### src/rtl/sub_wb_pkg.sv
// Shared constants and types for the subtractor writeback stage.
// Flag bit positions, entry width and the occupancy type.
package sub_wb_pkg;

  localparam int WB_N      = 16;
  localparam int WB_ADDR_W = 3;

  localparam int FLAG_Z = 0;
  localparam int FLAG_N = 1;
  localparam int FLAG_C = 2;
  localparam int FLAG_V = 3;
  localparam int FLAG_W = 4;

  localparam int ENTRY_W = WB_N + WB_ADDR_W + 5;

  typedef logic [1:0] occ_t;

  // Entry layout: {diff, rd, flag_we, v, c, n, z}
  function automatic int entry_width(input int n, input int aw);
    return n + aw + 5;
  endfunction

endpackage

### src/rtl/sub_writeback_stage_if.sv
// Upstream result handshake plus register-file write port.
// The stage takes the slave view, its environment the master view.
interface sub_writeback_stage_if
  import sub_wb_pkg::*;
#(
  parameter int N      = WB_N,
  parameter int ADDR_W = WB_ADDR_W
);

  logic              in_valid;
  logic              in_ready;
  logic [N-1:0]      in_diff;
  logic              in_bo;
  logic              in_a_msb;
  logic              in_b_msb;
  logic [ADDR_W-1:0] in_rd;
  logic              in_flag_we;

  logic              rf_we;
  logic [ADDR_W-1:0] rf_waddr;
  logic [N-1:0]      rf_wdata;
  logic              rf_ready;

  modport master (
    output in_valid, in_diff, in_bo,
    output in_a_msb, in_b_msb,
    output in_rd, in_flag_we,
    input  in_ready,
    input  rf_we, rf_waddr, rf_wdata,
    output rf_ready
  );

  modport slave (
    input  in_valid, in_diff, in_bo,
    input  in_a_msb, in_b_msb,
    input  in_rd, in_flag_we,
    output in_ready,
    output rf_we, rf_waddr, rf_wdata,
    input  rf_ready
  );

endinterface

### src/rtl/sub_wb_fifo.sv
// Two-entry result buffer with 1-bit wrapping pointers.
// Push is ignored when full, pop is ignored when empty.
module sub_wb_fifo
  import sub_wb_pkg::*;
#(
  parameter int W = ENTRY_W
) (
  input  logic         clk,
  input  logic         rst,
  input  logic         push,
  input  logic         pop,
  input  logic [W-1:0] wdata,
  output logic [W-1:0] rdata,
  output logic         full,
  output logic         empty,
  output occ_t         occ
);

  logic [W-1:0] mem_q [2];
  logic [W-1:0] mem_d [2];
  logic         wr_q, wr_d;
  logic         rd_q, rd_d;
  occ_t         occ_q, occ_d;
  logic         do_push;
  logic         do_pop;

  assign full  = (occ_q == 2'd2);
  assign empty = (occ_q == 2'd0);
  assign occ   = occ_q;
  assign rdata = mem_q[rd_q];

  assign do_push = push & ~full;
  assign do_pop  = pop & ~empty;

  always_comb begin
    mem_d = mem_q;
    wr_d  = wr_q;
    rd_d  = rd_q;
    occ_d = occ_q;
    if (do_push) begin
      mem_d[wr_q] = wdata;
      wr_d        = ~wr_q;
    end
    if (do_pop) begin
      rd_d = ~rd_q;
    end
    unique case (1'b1)
      do_push & ~do_pop: occ_d = occ_q + 2'd1;
      do_pop & ~do_push: occ_d = occ_q - 2'd1;
      default:           occ_d = occ_q;
    endcase
  end

  always_ff @(posedge clk or posedge rst) begin
    if (rst) begin
      mem_q[0] <= '0;
      mem_q[1] <= '0;
      wr_q     <= 1'b0;
      rd_q     <= 1'b0;
      occ_q    <= 2'd0;
    end else begin
      mem_q <= mem_d;
      wr_q  <= wr_d;
      rd_q  <= rd_d;
      occ_q <= occ_d;
    end
  end

endmodule

### src/rtl/sub_writeback_stage.sv
// Writeback stage behind the 16-bit subtractor: buffers results,
// drains them to the register file and retires Z/N/C/V flags.
module sub_writeback_stage
  import sub_wb_pkg::*;
#(
  parameter int N      = WB_N,
  parameter int ADDR_W = WB_ADDR_W,
  parameter int DEPTH  = 2
) (
  input  logic                  clk,
  input  logic                  rst,
  sub_writeback_stage_if.slave  bus,
  output logic                  flag_z,
  output logic                  flag_n,
  output logic                  flag_c,
  output logic                  flag_v,
  output occ_t                  occupancy
);

  localparam int EW = entry_width(N, ADDR_W);

  if (DEPTH != 2) begin : g_depth_chk
    $error("sub_writeback_stage supports DEPTH=2 only");
  end

  logic [FLAG_W-1:0] flags_in;
  logic [EW-1:0]     entry_in;
  logic [EW-1:0]     head;
  logic              full;
  logic              empty;
  logic              push;
  logic              retire;

  logic [FLAG_W-1:0] head_flags;
  logic              head_fwe;
  logic [ADDR_W-1:0] head_rd;
  logic [N-1:0]      head_diff;

  logic [FLAG_W-1:0] flags_q, flags_d;
  logic [ADDR_W-1:0] waddr_q, waddr_d;
  logic [N-1:0]      wdata_q, wdata_d;

  always_comb begin
    flags_in         = '0;
    flags_in[FLAG_Z] = (bus.in_diff == '0);
    flags_in[FLAG_N] = bus.in_diff[N-1];
    flags_in[FLAG_C] = bus.in_bo;
    flags_in[FLAG_V] = (bus.in_a_msb ^ bus.in_b_msb)
                     & (bus.in_a_msb ^ bus.in_diff[N-1]);
  end

  assign entry_in = {bus.in_diff, bus.in_rd,
                     bus.in_flag_we, flags_in};

  assign head_flags = head[FLAG_W-1:0];
  assign head_fwe   = head[FLAG_W];
  assign head_rd    = head[ADDR_W+FLAG_W:FLAG_W+1];
  assign head_diff  = head[EW-1:ADDR_W+FLAG_W+1];

  // rst gates ready so nothing is taken while reset is held
  assign bus.in_ready = ~rst & ~full;
  assign push         = bus.in_valid & bus.in_ready;

  // r0 writes are discarded, so they retire without the RF
  assign retire = ~empty
                & ((head_rd == '0) | bus.rf_ready);

  sub_wb_fifo #(
    .W (EW)
  ) u_fifo (
    .clk   (clk),
    .rst   (rst),
    .push  (push),
    .pop   (retire),
    .wdata (entry_in),
    .rdata (head),
    .full  (full),
    .empty (empty),
    .occ   (occupancy)
  );

  always_comb begin
    flags_d = flags_q;
    waddr_d = waddr_q;
    wdata_d = wdata_q;
    if (retire & head_fwe) begin
      flags_d = head_flags;
    end
    if (~empty) begin
      waddr_d = head_rd;
      wdata_d = head_diff;
    end
  end

  always_ff @(posedge clk or posedge rst) begin
    if (rst) begin
      flags_q <= '0;
      waddr_q <= '0;
      wdata_q <= '0;
    end else begin
      flags_q <= flags_d;
      waddr_q <= waddr_d;
      wdata_q <= wdata_d;
    end
  end

  // Address/data hold the last head while the buffer is empty
  assign bus.rf_we    = ~empty & (head_rd != '0);
  assign bus.rf_waddr = empty ? waddr_q : head_rd;
  assign bus.rf_wdata = empty ? wdata_q : head_diff;

  assign flag_z = flags_q[FLAG_Z];
  assign flag_n = flags_q[FLAG_N];
  assign flag_c = flags_q[FLAG_C];
  assign flag_v = flags_q[FLAG_V];

endmodule
### src/flat_wrapper.sv
// flat-port wrapper written by rule: the top's interface ports become plain ports
module sub_writeback_stage_flat import sub_wb_pkg::*;
#(
  parameter int N      = WB_N,
  parameter int ADDR_W = WB_ADDR_W,
  parameter int DEPTH  = 2
)
  (clk, rst, flag_z, flag_n, flag_c, flag_v, occupancy, bus_in_valid, bus_in_diff, bus_in_bo, bus_in_a_msb, bus_in_b_msb, bus_in_rd, bus_in_flag_we, bus_in_ready, bus_rf_we, bus_rf_waddr, bus_rf_wdata, bus_rf_ready);
  sub_writeback_stage_if #(.N(N), .ADDR_W(ADDR_W)) bus_i ();
  input  logic clk;
  input  logic rst;
  output logic flag_z;
  output logic flag_n;
  output logic flag_c;
  output logic flag_v;
  output occ_t occupancy;
  input wire logic [$bits(bus_i.in_valid)-1:0] bus_in_valid;
  input wire logic [$bits(bus_i.in_diff)-1:0] bus_in_diff;
  input wire logic [$bits(bus_i.in_bo)-1:0] bus_in_bo;
  input wire logic [$bits(bus_i.in_a_msb)-1:0] bus_in_a_msb;
  input wire logic [$bits(bus_i.in_b_msb)-1:0] bus_in_b_msb;
  input wire logic [$bits(bus_i.in_rd)-1:0] bus_in_rd;
  input wire logic [$bits(bus_i.in_flag_we)-1:0] bus_in_flag_we;
  output wire logic [$bits(bus_i.in_ready)-1:0] bus_in_ready;
  output wire logic [$bits(bus_i.rf_we)-1:0] bus_rf_we;
  output wire logic [$bits(bus_i.rf_waddr)-1:0] bus_rf_waddr;
  output wire logic [$bits(bus_i.rf_wdata)-1:0] bus_rf_wdata;
  input wire logic [$bits(bus_i.rf_ready)-1:0] bus_rf_ready;
  assign bus_i.in_valid = bus_in_valid;
  assign bus_i.in_diff = bus_in_diff;
  assign bus_i.in_bo = bus_in_bo;
  assign bus_i.in_a_msb = bus_in_a_msb;
  assign bus_i.in_b_msb = bus_in_b_msb;
  assign bus_i.in_rd = bus_in_rd;
  assign bus_i.in_flag_we = bus_in_flag_we;
  assign bus_in_ready = bus_i.in_ready;
  assign bus_rf_we = bus_i.rf_we;
  assign bus_rf_waddr = bus_i.rf_waddr;
  assign bus_rf_wdata = bus_i.rf_wdata;
  assign bus_i.rf_ready = bus_rf_ready;
  sub_writeback_stage #(.N(N), .ADDR_W(ADDR_W), .DEPTH(DEPTH)) u_core (.clk(clk), .rst(rst), .bus(bus_i), .flag_z(flag_z), .flag_n(flag_n), .flag_c(flag_c), .flag_v(flag_v), .occupancy(occupancy));
endmodule
### config.mk
export PLATFORM = asap7
export DESIGN_NAME = sub_writeback_stage_flat
export DESIGN_NICKNAME = d
export VERILOG_FILES = /design/src/rtl/sub_wb_pkg.sv /design/src/rtl/sub_writeback_stage_if.sv /design/src/rtl/sub_wb_fifo.sv /design/src/rtl/sub_writeback_stage.sv /design/src/flat_wrapper.sv
export SDC_FILE = /design/constraint.sdc
export NUM_CORES = 1
export LEC_CHECK = 0
export BUFFER_PORTS_ARGS = -buffer_cell BUFx2_ASAP7_75t_R
export CORE_MARGIN = 1
export CORE_UTILIZATION = 58
export CORNER = TC
export CTS_CLUSTER_DIAMETER = 30
export CTS_CLUSTER_SIZE = 28
export DETAILED_ROUTE_END_ITERATION = 8
export GPL_ROUTABILITY_DRIVEN = 0
export HOLD_SLACK_MARGIN = 12.0
export PLACE_DENSITY = 0.81
export SETUP_SLACK_MARGIN = 5.0
export SKIP_CTS_REPAIR_TIMING = 1
export SLEW_MARGIN = 20
export SYNTH_ARGS = -nofsm -noshare
export SYNTH_HDL_FRONTEND = slang
export SYNTH_SLANG_ARGS = --single-unit
export TNS_END_PERCENT = 20
### constraint.sdc
# times in ps, capacitances in fF
create_clock -name clk -period 400 [get_ports clk]
set_input_delay 20 -clock clk [delete_from_list [all_inputs] [get_ports clk]]
set_output_delay 20 -clock clk [all_outputs]
set_load 10 [all_outputs]
==> results of run 1 <==
flip-flops by register name (all words and copies together), names as in the netlist:
name                 flops
u_core.waddr_q           3
u_core.u_fifo.rd_q       1
u_core.u_fifo.occ        2
u_core.wdata_q          16
u_core.flags_q           4
u_core.u_fifo.wr_q       1
u_core.u_fifo.mem_q     46
cell families (layout without fill, tap and decap cells):
group | count (synthesis) | count (layout) | share of synthesized area, %
AOI/OAI and AO/OA | 131 | 131 | 25.5
xor gates and xnor gates | 4 | 4 | 1.27
buffers and inverters | 94 | 218 | 10.2
DFF | 73 | 73 | 52.4
other | 1 | 73 | 0.0828
and+or+nand+nor | 62 | 62 | 10.6
layout make-up:
cell class,count,area [um2]
Tap cell,70,2.04
Timing Repair Buffer,132,9.71
Clock inverter,3,0.262
Tie cell,73,3.19
Inverter,70,3.15
Fill cell,426,22.8
Clock buffer,13,1.28
Sequential cell,73,27.7
Multi-Input combinational cell,197,19.7
power by group:
group | switching (W) | internal, W | total, W
registers | 0.0000697 | 0.000385 | 0.000455
logic | 0.000536 | 0.000346 | 0.000883
clock network | 0.0000770 | 0.0000558 | 0.000133
total | 0.000683 | 0.000787 | 0.00147
per-stage QoR:
stage,hold WS (ps),total power [W],area [um2]
floorplan,30.7,0.00118,56.0
global route,12.5,0.00151,67.0
finish,-0.573,0.00147,67.0
CTS,-29.4,0.00142,61.7
global placement,49.4,0.00128,60.1
detailed placement,49.3,0.00129,60.1
routing by layer:
layer / up-vias / track usage (%) / part of all wire [%] / routed length [um]
M7: - / 0 / 0 / 0
M6: 0 / 0 / 0 / 0
M5: 0 / 4.03 / 4.0 / 43
M4: 45 / 2.69 / 11 / 119
M3: 290 / 18.9 / 51 / 545
M2: 2218 / 21.1 / 34 / 362
M1: 1503 / - / - / -
worst paths after layout:
| path | from | endpoint | slack (ps) | cells after the start |
|---|---|---|---|---|
| worst max-delay path | u_core.u_fifo.occ[0]$_DFFE_PP0P_ | bus_rf_wdata[9] | 28 | 4 |
| worst min-delay path | rst | u_core.waddr_q[2]$_DFF_PP0_ | -0.6 | 3 |
| worst max register to register | u_core.u_fifo.occ[0]$_DFFE_PP0P_ | u_core.u_fifo.mem_q[32]$_DFFE_PP0P_ | 66 | 5 |
| worst min register to register | u_core.flags_q[1]$_DFFE_PP0P_ | u_core.flags_q[1]$_DFFE_PP0P_ | 55 | 1 |
| max in group asynchronous | rst | u_core.u_fifo.mem_q[43]$_DFFE_PP0P_ | 311 | 3 |
| min in group clk | bus_rf_ready | u_core.flags_q[2]$_DFFE_PP0P_ | 19 | 4 |
layout by cell type, fill, tap and decap left out, drive strengths merged:
cell / n
AND2: 5
OA211: 24
AND4: 2
TIEHI: 73
OR5: 1
NOR2: 4
XNOR2: 4
OR3: 22
OAI21: 5
AO32: 1
NAND2: 22
OR2: 2
AND3: 1
AO31: 1
AO21: 47
BUF: 145
AO211: 1
OR4: 3
AOI21: 4
OA21: 48
INV: 73
DFFASRHQN: 73
critical path, cell delays in order, from the launching register on:
cell and delay (ps):
DFFASRHQNx1 90, NAND2x1 63, OA211x2 65, AO21x1 27, BUFx2 38
==> impl_results.md, run 1 <==
* Status: finished, violations left
* Failing checks: hold timing
* Count leader, synth: DFFASRHQNx1
* Diodes inserted at 0
* Worst-skew pair later-pin latency at 66 ps
* Sequential area share after synthesis at a little over half
* Die X at 11.5 um
* WP data required at 380 ps
* CP Max Fanout at 21
* Total grt overflow at 0
* Smallest hold slack at -0.573 ps
* Final Hold Viols at 1
* Syn Inst Count at 365
* Share of cells above drive strength 1 at 41.9%
* Antenna Nets Post-Route at 0
* Area growth syn-to-layout at 26.9%
* Initial Util at 58.8%
* TritonCTS clock tree: built
* Rel. slew slack at a little under an eighth
* Largest net degree at the start of global routing at 74
* Total Neg Setup Slack at 0 ps
* PortBufs at 53
* NumNets Final at slightly below 600
* Final Util at between 70% and 80%
* Full die area at 133 um2
* Pre-CTS WS at ~99 ps
* Startpoint Class: flop
* Minimum clock period at 372 ps
* Syn avg cell area at 0.145 um2
* Leakage power at between 40 and 50 nW
* Synth area leader: DFFASRHQNx1
* Detailed Place HPWL at just under 700 um
* Worst-Margin Slew at 282 ps
* RSZ-0062 raised after global routing: false
* CP endpoint kind: primary output
* Syn. warnings at 1
* Max rail drop VDD at between 0.006 and 0.007 V
* Core ar. at 89.8 um2
* Post-Layout Cell Count at 631
* Max-slew violation count at 0
* Fmax at 2690 MHz
* Core Rows at 35
* Final Skew at 6.06 ps
* First-pass GRT wire length at 1640 um
* Wire per inst at 1.70 um
* WP data arrival at 352 ps
* Max cap viols at 0
* Boundary Pins at 54
* Top_reg_cell synth: DFFASRHQNx1
* Die Y at about 12 um
* Total Wirelength at 1070 um
* H-tree depth at 3
* Vias in the first global route at 3469
* Synth Register Bits at 73
* Gr usage total at 9.48%
* CTS buffer count at 9
* Async SR Flop Fraction at 100%
* Via Count at slightly above 4000
* Clock buffer depth at 2
* Pwr Density at 21900 nW/um2
* First-pass iteration count of the detailed router at 4
* Clock root cell: BUFx2
* Iter 0 DRT Violations at 159
* Final WS setup at approximately 28 ps
* Count of different cell masters after synthesis at 30
* Clock transition at the registers of the reported paths at between 30 and 40 ps
* Hold/Removal Path Class: in -> async
* Share of the synthesized area in the top cell type at about 52%
* Mapped Area at 52.8 um2
* Top cells by area, synth: DFFASRHQNx1 (52%), OA21x2 (9.3%), AO21x1 (7.8%)
* Fin crit share at slightly above 90%
* Clock Sinks at 73
* # DRC at 0
* Top cells by count, synth: DFFASRHQNx1 (73), INVx1 (67), OA21x2 (48)
* Dpl cells at 542
* Setup violators final at 0
* WS Path Type: reg -> out
* Via density per instance at between 6 and 7
No activity file was read; power rests on OpenSTA's default activity.
==> run 2: changes to the inputs <==
Settings changed: RECOVER_POWER set to 50.
==> run 2 against run 1 <==
  * The run ends with slew limit unresolved
  * Total power barely moved
  * Utilization hardly changed
  * Cell count unchanged
  * Routed wire length did not move
  * Critical path depth did not move
  * Global-route usage is the same
  * First-iteration DRC count did not move
  * Non-clock buffer count did not move
  * Sequential share of layout area is essentially flat
  * Worst hold slack better by 20 ps
  * Maximum frequency about the same
  * Setup slack got worse by 0.086 ps
  * Critical endpoint unchanged
  * Highest routed layer unchanged
==> impl_results.md, run 2 (same netlist as run 1, synthesis figures left out) <==
* Status: finished, violations left
* Failing checks: slew limit
* CP endpoint kind: primary output
* Max cap viols at 0
* Hold/Removal Path Class: in -> reg
* Fmax at 2690 MHz
* Clock Sinks at 73
* Biggest regs: u_core.u_fifo.mem_q: 46 flops, u_core.wdata_q: 16 flops, u_core.flags_q: 4 flops
* Fillers at roughly 430
* Clock buffer depth at 2
* First-pass iteration count of the detailed router at 4
* NumNets Final at 583
* Core Rows at 35
* Largest Register: u_core.u_fifo.mem_q
* Wire per inst at 1.70 um
* CTS buffer count at 9
* Total Neg Setup Slack at 0 ps
* Die Y at 11.5 um
* First-pass GRT wire length at 1640 um
* Via density per instance at 6.43
* Initial Util at 58.8%
* Max rail drop VDD at between 0.006 and 0.007 V
* Diodes inserted at 0
* Tot Pwr at roughly 0.0015 W
* Pwr Density at between 20000 and 25000 nW/um2
* Final Skew at 6.08 ps
* Most frequent cells in the layout: BUFx2 (138), DFFASRHQNx1 (73), TIEHIx1 (73)
* Vias in the first global route at around 3500
* Leakage power at about 43 nW
* Iter 0 DRT Violations at between 150 and 200
* Core ar. at between 80 and 90 um2
* Max-slew violation count at 74
* Total Wirelength at 1070 um
* PortBufs at 53
* Rel. slew slack at -13.9%
* Startpoint Class: flop
* Most common cell after layout, fill and taps aside: BUFx2
* Largest net degree at the start of global routing at 74
* # DRC at 0
* Worst-skew pair later-pin latency at between 60 and 70 ps
* H-tree depth at 3
* Antenna Nets Post-Route at 0
* Final Hold Viols at 0
* Minimum clock period at 372 ps
* CP Max Fanout at 21
* Boundary Pins at 54
* WS Path Type: reg -> out
* Clock root cell: BUFx2
* WP data required at 380 ps
* Setup violators final at 0
* RSZ-0062 raised after global routing: false
* TritonCTS clock tree: built
* Via Count at 4057
* Share of cells above drive strength 1 at 41.7%
* Die X at approximately 12 um
* Worst-Margin Slew at about 360 ps
* Max FFs per register at 46
* Fin crit share at roughly 93%
* Full die area at about 130 um2
* Area growth syn-to-layout at 26.8%
* Detailed Place HPWL at 677 um
* Total grt overflow at 0
* WP data arrival at 352 ps
* Clock transition at the registers of the reported paths at 36 ps
* Gr usage total at a little under a tenth
==> run 2: metal layers <==
metal | share of wire (%) | vias to the layer above | wire (um) | global-route usage (%)
M1 | - | 1503 | - | -
M2 | 34 | 2220 | 362 | 21.1
M3 | 51 | 289 | 547 | 18.9
M4 | 11 | 45 | 118 | 2.69
M5 | 3.8 | 0 | 41 | 4.03
M6 | 0 | 0 | 0 | 0
M7 | 0 | - | 0 | 0
==> run 2: power by group <==
group          total, W  switching (W)  internal (W)  leakage (nW)
clock          0.000133      0.0000770     0.0000558          1.77
sequential     0.000455      0.0000697      0.000385          13.4
combinational  0.000882       0.000536      0.000346          27.7
==> run 2: through the flow <==
step,hold slack (ps),area (um2),setup WS [ps],util [%],cells
floorplan,30.7,56.0,93.7,-,437
global placement,49.4,60.1,106,67.0,542
detailed placement,49.3,60.1,99.3,67.0,542
CTS,-29.4,61.7,31.7,68.7,558
global route,12.5,67.0,13.7,74.6,631
finish,19.0,67.0,27.9,74.6,631
==> run 2: area by class of cell <==
class	instances	area [um2]	share of cell area, %
Clock buffer	13	1.28	1.92
Clock inverter	3	0.262	0.392
Inverter	70	3.13	4.68
Multi-Input combinational cell	197	19.7	29.4
Sequential cell	73	27.7	41.3
Tap cell	70	2.04	3.05
Tie cell	73	3.19	4.77
Timing Repair Buffer	132	9.68	14.5
==> run 2: path summary, 6_finish.rpt <==
path                            cells past startpoint  slack, ps                        startpoint                                  end
worst max-delay path                                4         28  u_core.u_fifo.occ[0]$_DFFE_PP0P_                      bus_rf_wdata[9]
worst min-delay path                                4         19                      bus_rf_ready        u_core.flags_q[2]$_DFFE_PP0P_
worst max register to register                      5         67  u_core.u_fifo.occ[0]$_DFFE_PP0P_  u_core.u_fifo.mem_q[32]$_DFFE_PP0P_
worst min register to register                      1         55     u_core.flags_q[1]$_DFFE_PP0P_        u_core.flags_q[1]$_DFFE_PP0P_
max in group asynchronous                           3        265                               rst  u_core.u_fifo.mem_q[43]$_DFFE_PP0P_
min in group asynchronous                           3         34                               rst          u_core.waddr_q[2]$_DFF_PP0_
==> run 2: critical path, stage by stage, from the launching register on <==
cell         delay [ps]
DFFASRHQNx1          89
NAND2x1              63
OA211x2              65
AO21x1               27
BUFx2                38
==> run 3: changes to the inputs <==
Settings changed: CORE_UTILIZATION 58 to 55, PLACE_DENSITY 0.81 to unset, PLACE_DENSITY_LB_ADDON set to 0.25, SYNTH_HIERARCHICAL set to 1, SYNTH_MINIMUM_KEEP_SIZE set to 0.
==> run 3 against run 2 <==
  * The run ends with capacitance limit, slew limit unresolved
  * First-iteration DRC count is 69% lower
  * Combinational power is 6.5% lower
  * Total power is 1.9% lower
  * Cell area is 4.7% higher
  * Sequential power is 4% higher
  * Clock power is 8% higher
  * Largest cell class unchanged
  * Via count is 4.9% lower
==> impl_results.md, run 3 <==
* Fin crit share at 94.2%
* Syn. warnings at 34
* CP Buf/Inv Count at 2
* Die X at 12.0 um
* Via density per instance at between 5 and 6
* CP endpoint kind: primary output
* Total Wirelength at roughly 980 um
* Via Count at 3857
* Most common cell after layout, fill and taps aside: BUFx2
* Cell area after layout at 70.1 um2
* Worst path cell trace: BUFx4f > NAND2x1 > OA21x2 > NAND2x1 > OAI21x1 > BUFx2
* TritonCTS clock tree: built
* Post-synthesis compound-gate area fraction at 21.2%
* Detailed Place HPWL at 633 um
* Post-synthesis simple-gate area fraction at 18.0%
* First-pass iteration count of the detailed router at 2
* Clock buffer depth at 2
* RSZ-0062 raised after global routing: false
* Top_reg_cell synth: DFFASRHQNx1
* Clock root cell: BUFx2
* Core ar. at 96.6 um2
* Startpoint Class: flop
* Area share of fa/ha/maj cells after synthesis at 0%
* Leakage power at 46.2 nW
* Dpl cell area at roughly 62 um2
* PortBufs at 53
* Max FFs per register at 48
* Pwr Density at 20600 nW/um2
* Final Skew at 6.28 ps
* XOR/XNOR Fraction of Synth Area at less than 1%
* WP data required at 380 ps
* Max cap viols at 1
* Full die area at 143 um2
* Worst path slowest cell: DFFASRHQNx1
* Mapped Area at 54.8 um2
* Syn Inst Count at 356
* Die Y at 12.0 um
* Share of the synthesized area in the top cell type at 51.9%
* # DRC at 0
* Count of different cell masters after synthesis at 25
* Area growth syn-to-layout at 28.0%
* Initial Util at a little under three fifths
* Worst path most repeated cell: NAND2x1
* Async SR Flop Fraction at 100%
* Hold/Removal Path Class: in -> reg
* Count leader, synth: NAND2x1
* Worst-skew pair later-pin latency at 64 ps
* Diodes inserted at 0
* Gr usage total at 7.84%
* Minimum clock period at 377 ps
* Biggest regs: u_core/u_fifo/mem_q: 48 flops, u_core/wdata_q: 16 flops, u_core/flags_q: 4 flops
* Clock transition at the registers of the reported paths at 38 ps
* Rel. slew slack at -41.0%
* Main combinational cell family by area after synthesis: compound AO/OA/AOI/OAI gates
* Status: finished, violations left
* H-tree depth at 3
* Synth Register Bits at 75
* Register Area at around 28 um2
* WP data arrival at 357 ps
* Fillers at 494
* Iter 0 DRT Violations at 50
* CTS buffer count at 9
* Max-slew violation count at 53
* Wire per inst at 1.52 um
* Total Neg Setup Slack at 0 ps
* Syn avg cell area at approximately 0.15 um2
* Area of the multi-input gates at 21.8 um2
* Fmax at around 2700 MHz
* Antenna Nets Post-Route at 0
* Total grt overflow at 0
* Synth area leader: DFFASRHQNx1
* WS Path Type: reg -> out
* Top cells by area, synth: DFFASRHQNx1 (52%), NAND2x1 (15%), OA21x2 (13%)
* Worst-Margin Slew at 451 ps
* Top Family by Delay on Critical Path: buffers and inverters
* Boundary Pins at 54
* Core Rows at 36
* Clock Sinks at 75
* Failing checks: capacitance limit, slew limit
* Setup violators final at 0
* Max rail drop VDD at 0.00905 V
* CP Max Fanout at 41
* Sequential area share after synthesis at 51.9%
* First-pass GRT wire length at between 1000 and 1500 um
* Top cells by count, synth: NAND2x1 (93), DFFASRHQNx1 (75), OA21x2 (72)
* Most frequent cells in the layout: BUFx2 (152), NAND2x1 (93), DFFASRHQNx1 (75), TIEHIx1 (75), OA21x2 (72)
* Worst stage delay on the critical path at 98 ps
* Vias in the first global route at 3277
* Final Hold Viols at 0
* Share of cells above drive strength 1 at a little over two fifths
* NumNets Final at 595
* Largest Register: u_core/u_fifo/mem_q
* Largest net degree at the start of global routing at 53
## run 3: changes by cell type after synthesis, sizes merged, moves of 5 or more
cell   previous run  this run
AO21             47         6
OA211            24         1
OAI21             5        21
INV              70        39
NAND2            22        93
OR3              22         3
OA21             48        72
BUF              24        19
## run 3: final timing paths
| kind | from | endpoint | slack (ps) | cells past startpoint |
|---|---|---|---|---|
| max | u_core/u_fifo/rd_q$_DFFE_PP0P_ | bus_rf_wdata[12] | 23 | 6 |
| min | bus_in_b_msb | u_core/u_fifo/mem_q[3]$_DFFE_PP0P_ | 17 | 6 |
| max in group asynchronous | rst | u_core/u_fifo/mem_q[28]$_DFFE_PP0P_ | 235 | 3 |
| min reg2reg | u_core/wdata_q[5]$_DFF_PP0_ | u_core/wdata_q[5]$_DFF_PP0_ | 52 | 1 |
| max reg2reg | u_core/u_fifo/occ[1]$_DFFE_PP0P_ | u_core/u_fifo/mem_q[39]$_DFFE_PP0P_ | 39 | 10 |
| min in group asynchronous | rst | u_core/flags_q[3]$_DFFE_PP0P_ | 23 | 3 |
## run 3: cell type report
cell class,instances,area share (%)
timing repair buffer,147,15.8
tie,75,4.68
inverter,39,2.48
clock inverter,2,0.229
multi-input combinational,221,31.1
clock buffer,14,2.16
sequential,75,40.6
tap,72,3.00
## run 3: tightest hold or removal path: cells and delay by family
family,cells,cell delay [ps]
buf+inv,3,39
compound gates,2,32
simple gates,1,11
## run 3: through the flow
| step | cells | worst slack (ps) | utilization [%] | hold WS, ps | power [W] |
|---|---|---|---|---|---|
| global placement | 540 | 78.8 | 64.2 | 48.9 | 0.00126 |
| detailed placement | 540 | 73.7 | 64.2 | 49.0 | 0.00126 |
| floorplan | 429 | 57.5 | - | 30.7 | 0.00117 |
| global route | 645 | 11.0 | 72.6 | 15.5 | 0.00149 |
| finish | 645 | 23.2 | 72.6 | 17.4 | 0.00144 |
| CTS | 556 | 9.84 | 65.9 | -30.2 | 0.00140 |
## run 3: kinds of logic (layout without fill, tap and decap cells)
group | after synthesis | in the layout
other cells | 2 | 75
simple gates | 112 | 112
buf+inv | 58 | 202
xor+xnor | 2 | 2
flops | 75 | 75
compound gates | 107 | 107
## run 3: layer usage
| layer | track usage [%] | wire (um) | vias to the layer above |
|---|---|---|---|
| M1 | - | - | 1487 |
| M2 | 17.8 | 352 | 2108 |
| M3 | 15.7 | 503 | 223 |
| M4 | 2.04 | 93 | 39 |
| M5 | 3.06 | 33 | 0 |
| M6 | 0 | 0 | 0 |
| M7 | 0 | 0 | - |
## run 3: power breakdown
part           internal (W)  switching, W  total (W)
clock network     0.0000667     0.0000768   0.000144
logic              0.000318      0.000507   0.000825
registers          0.000390     0.0000839   0.000474
total              0.000774      0.000668    0.00144
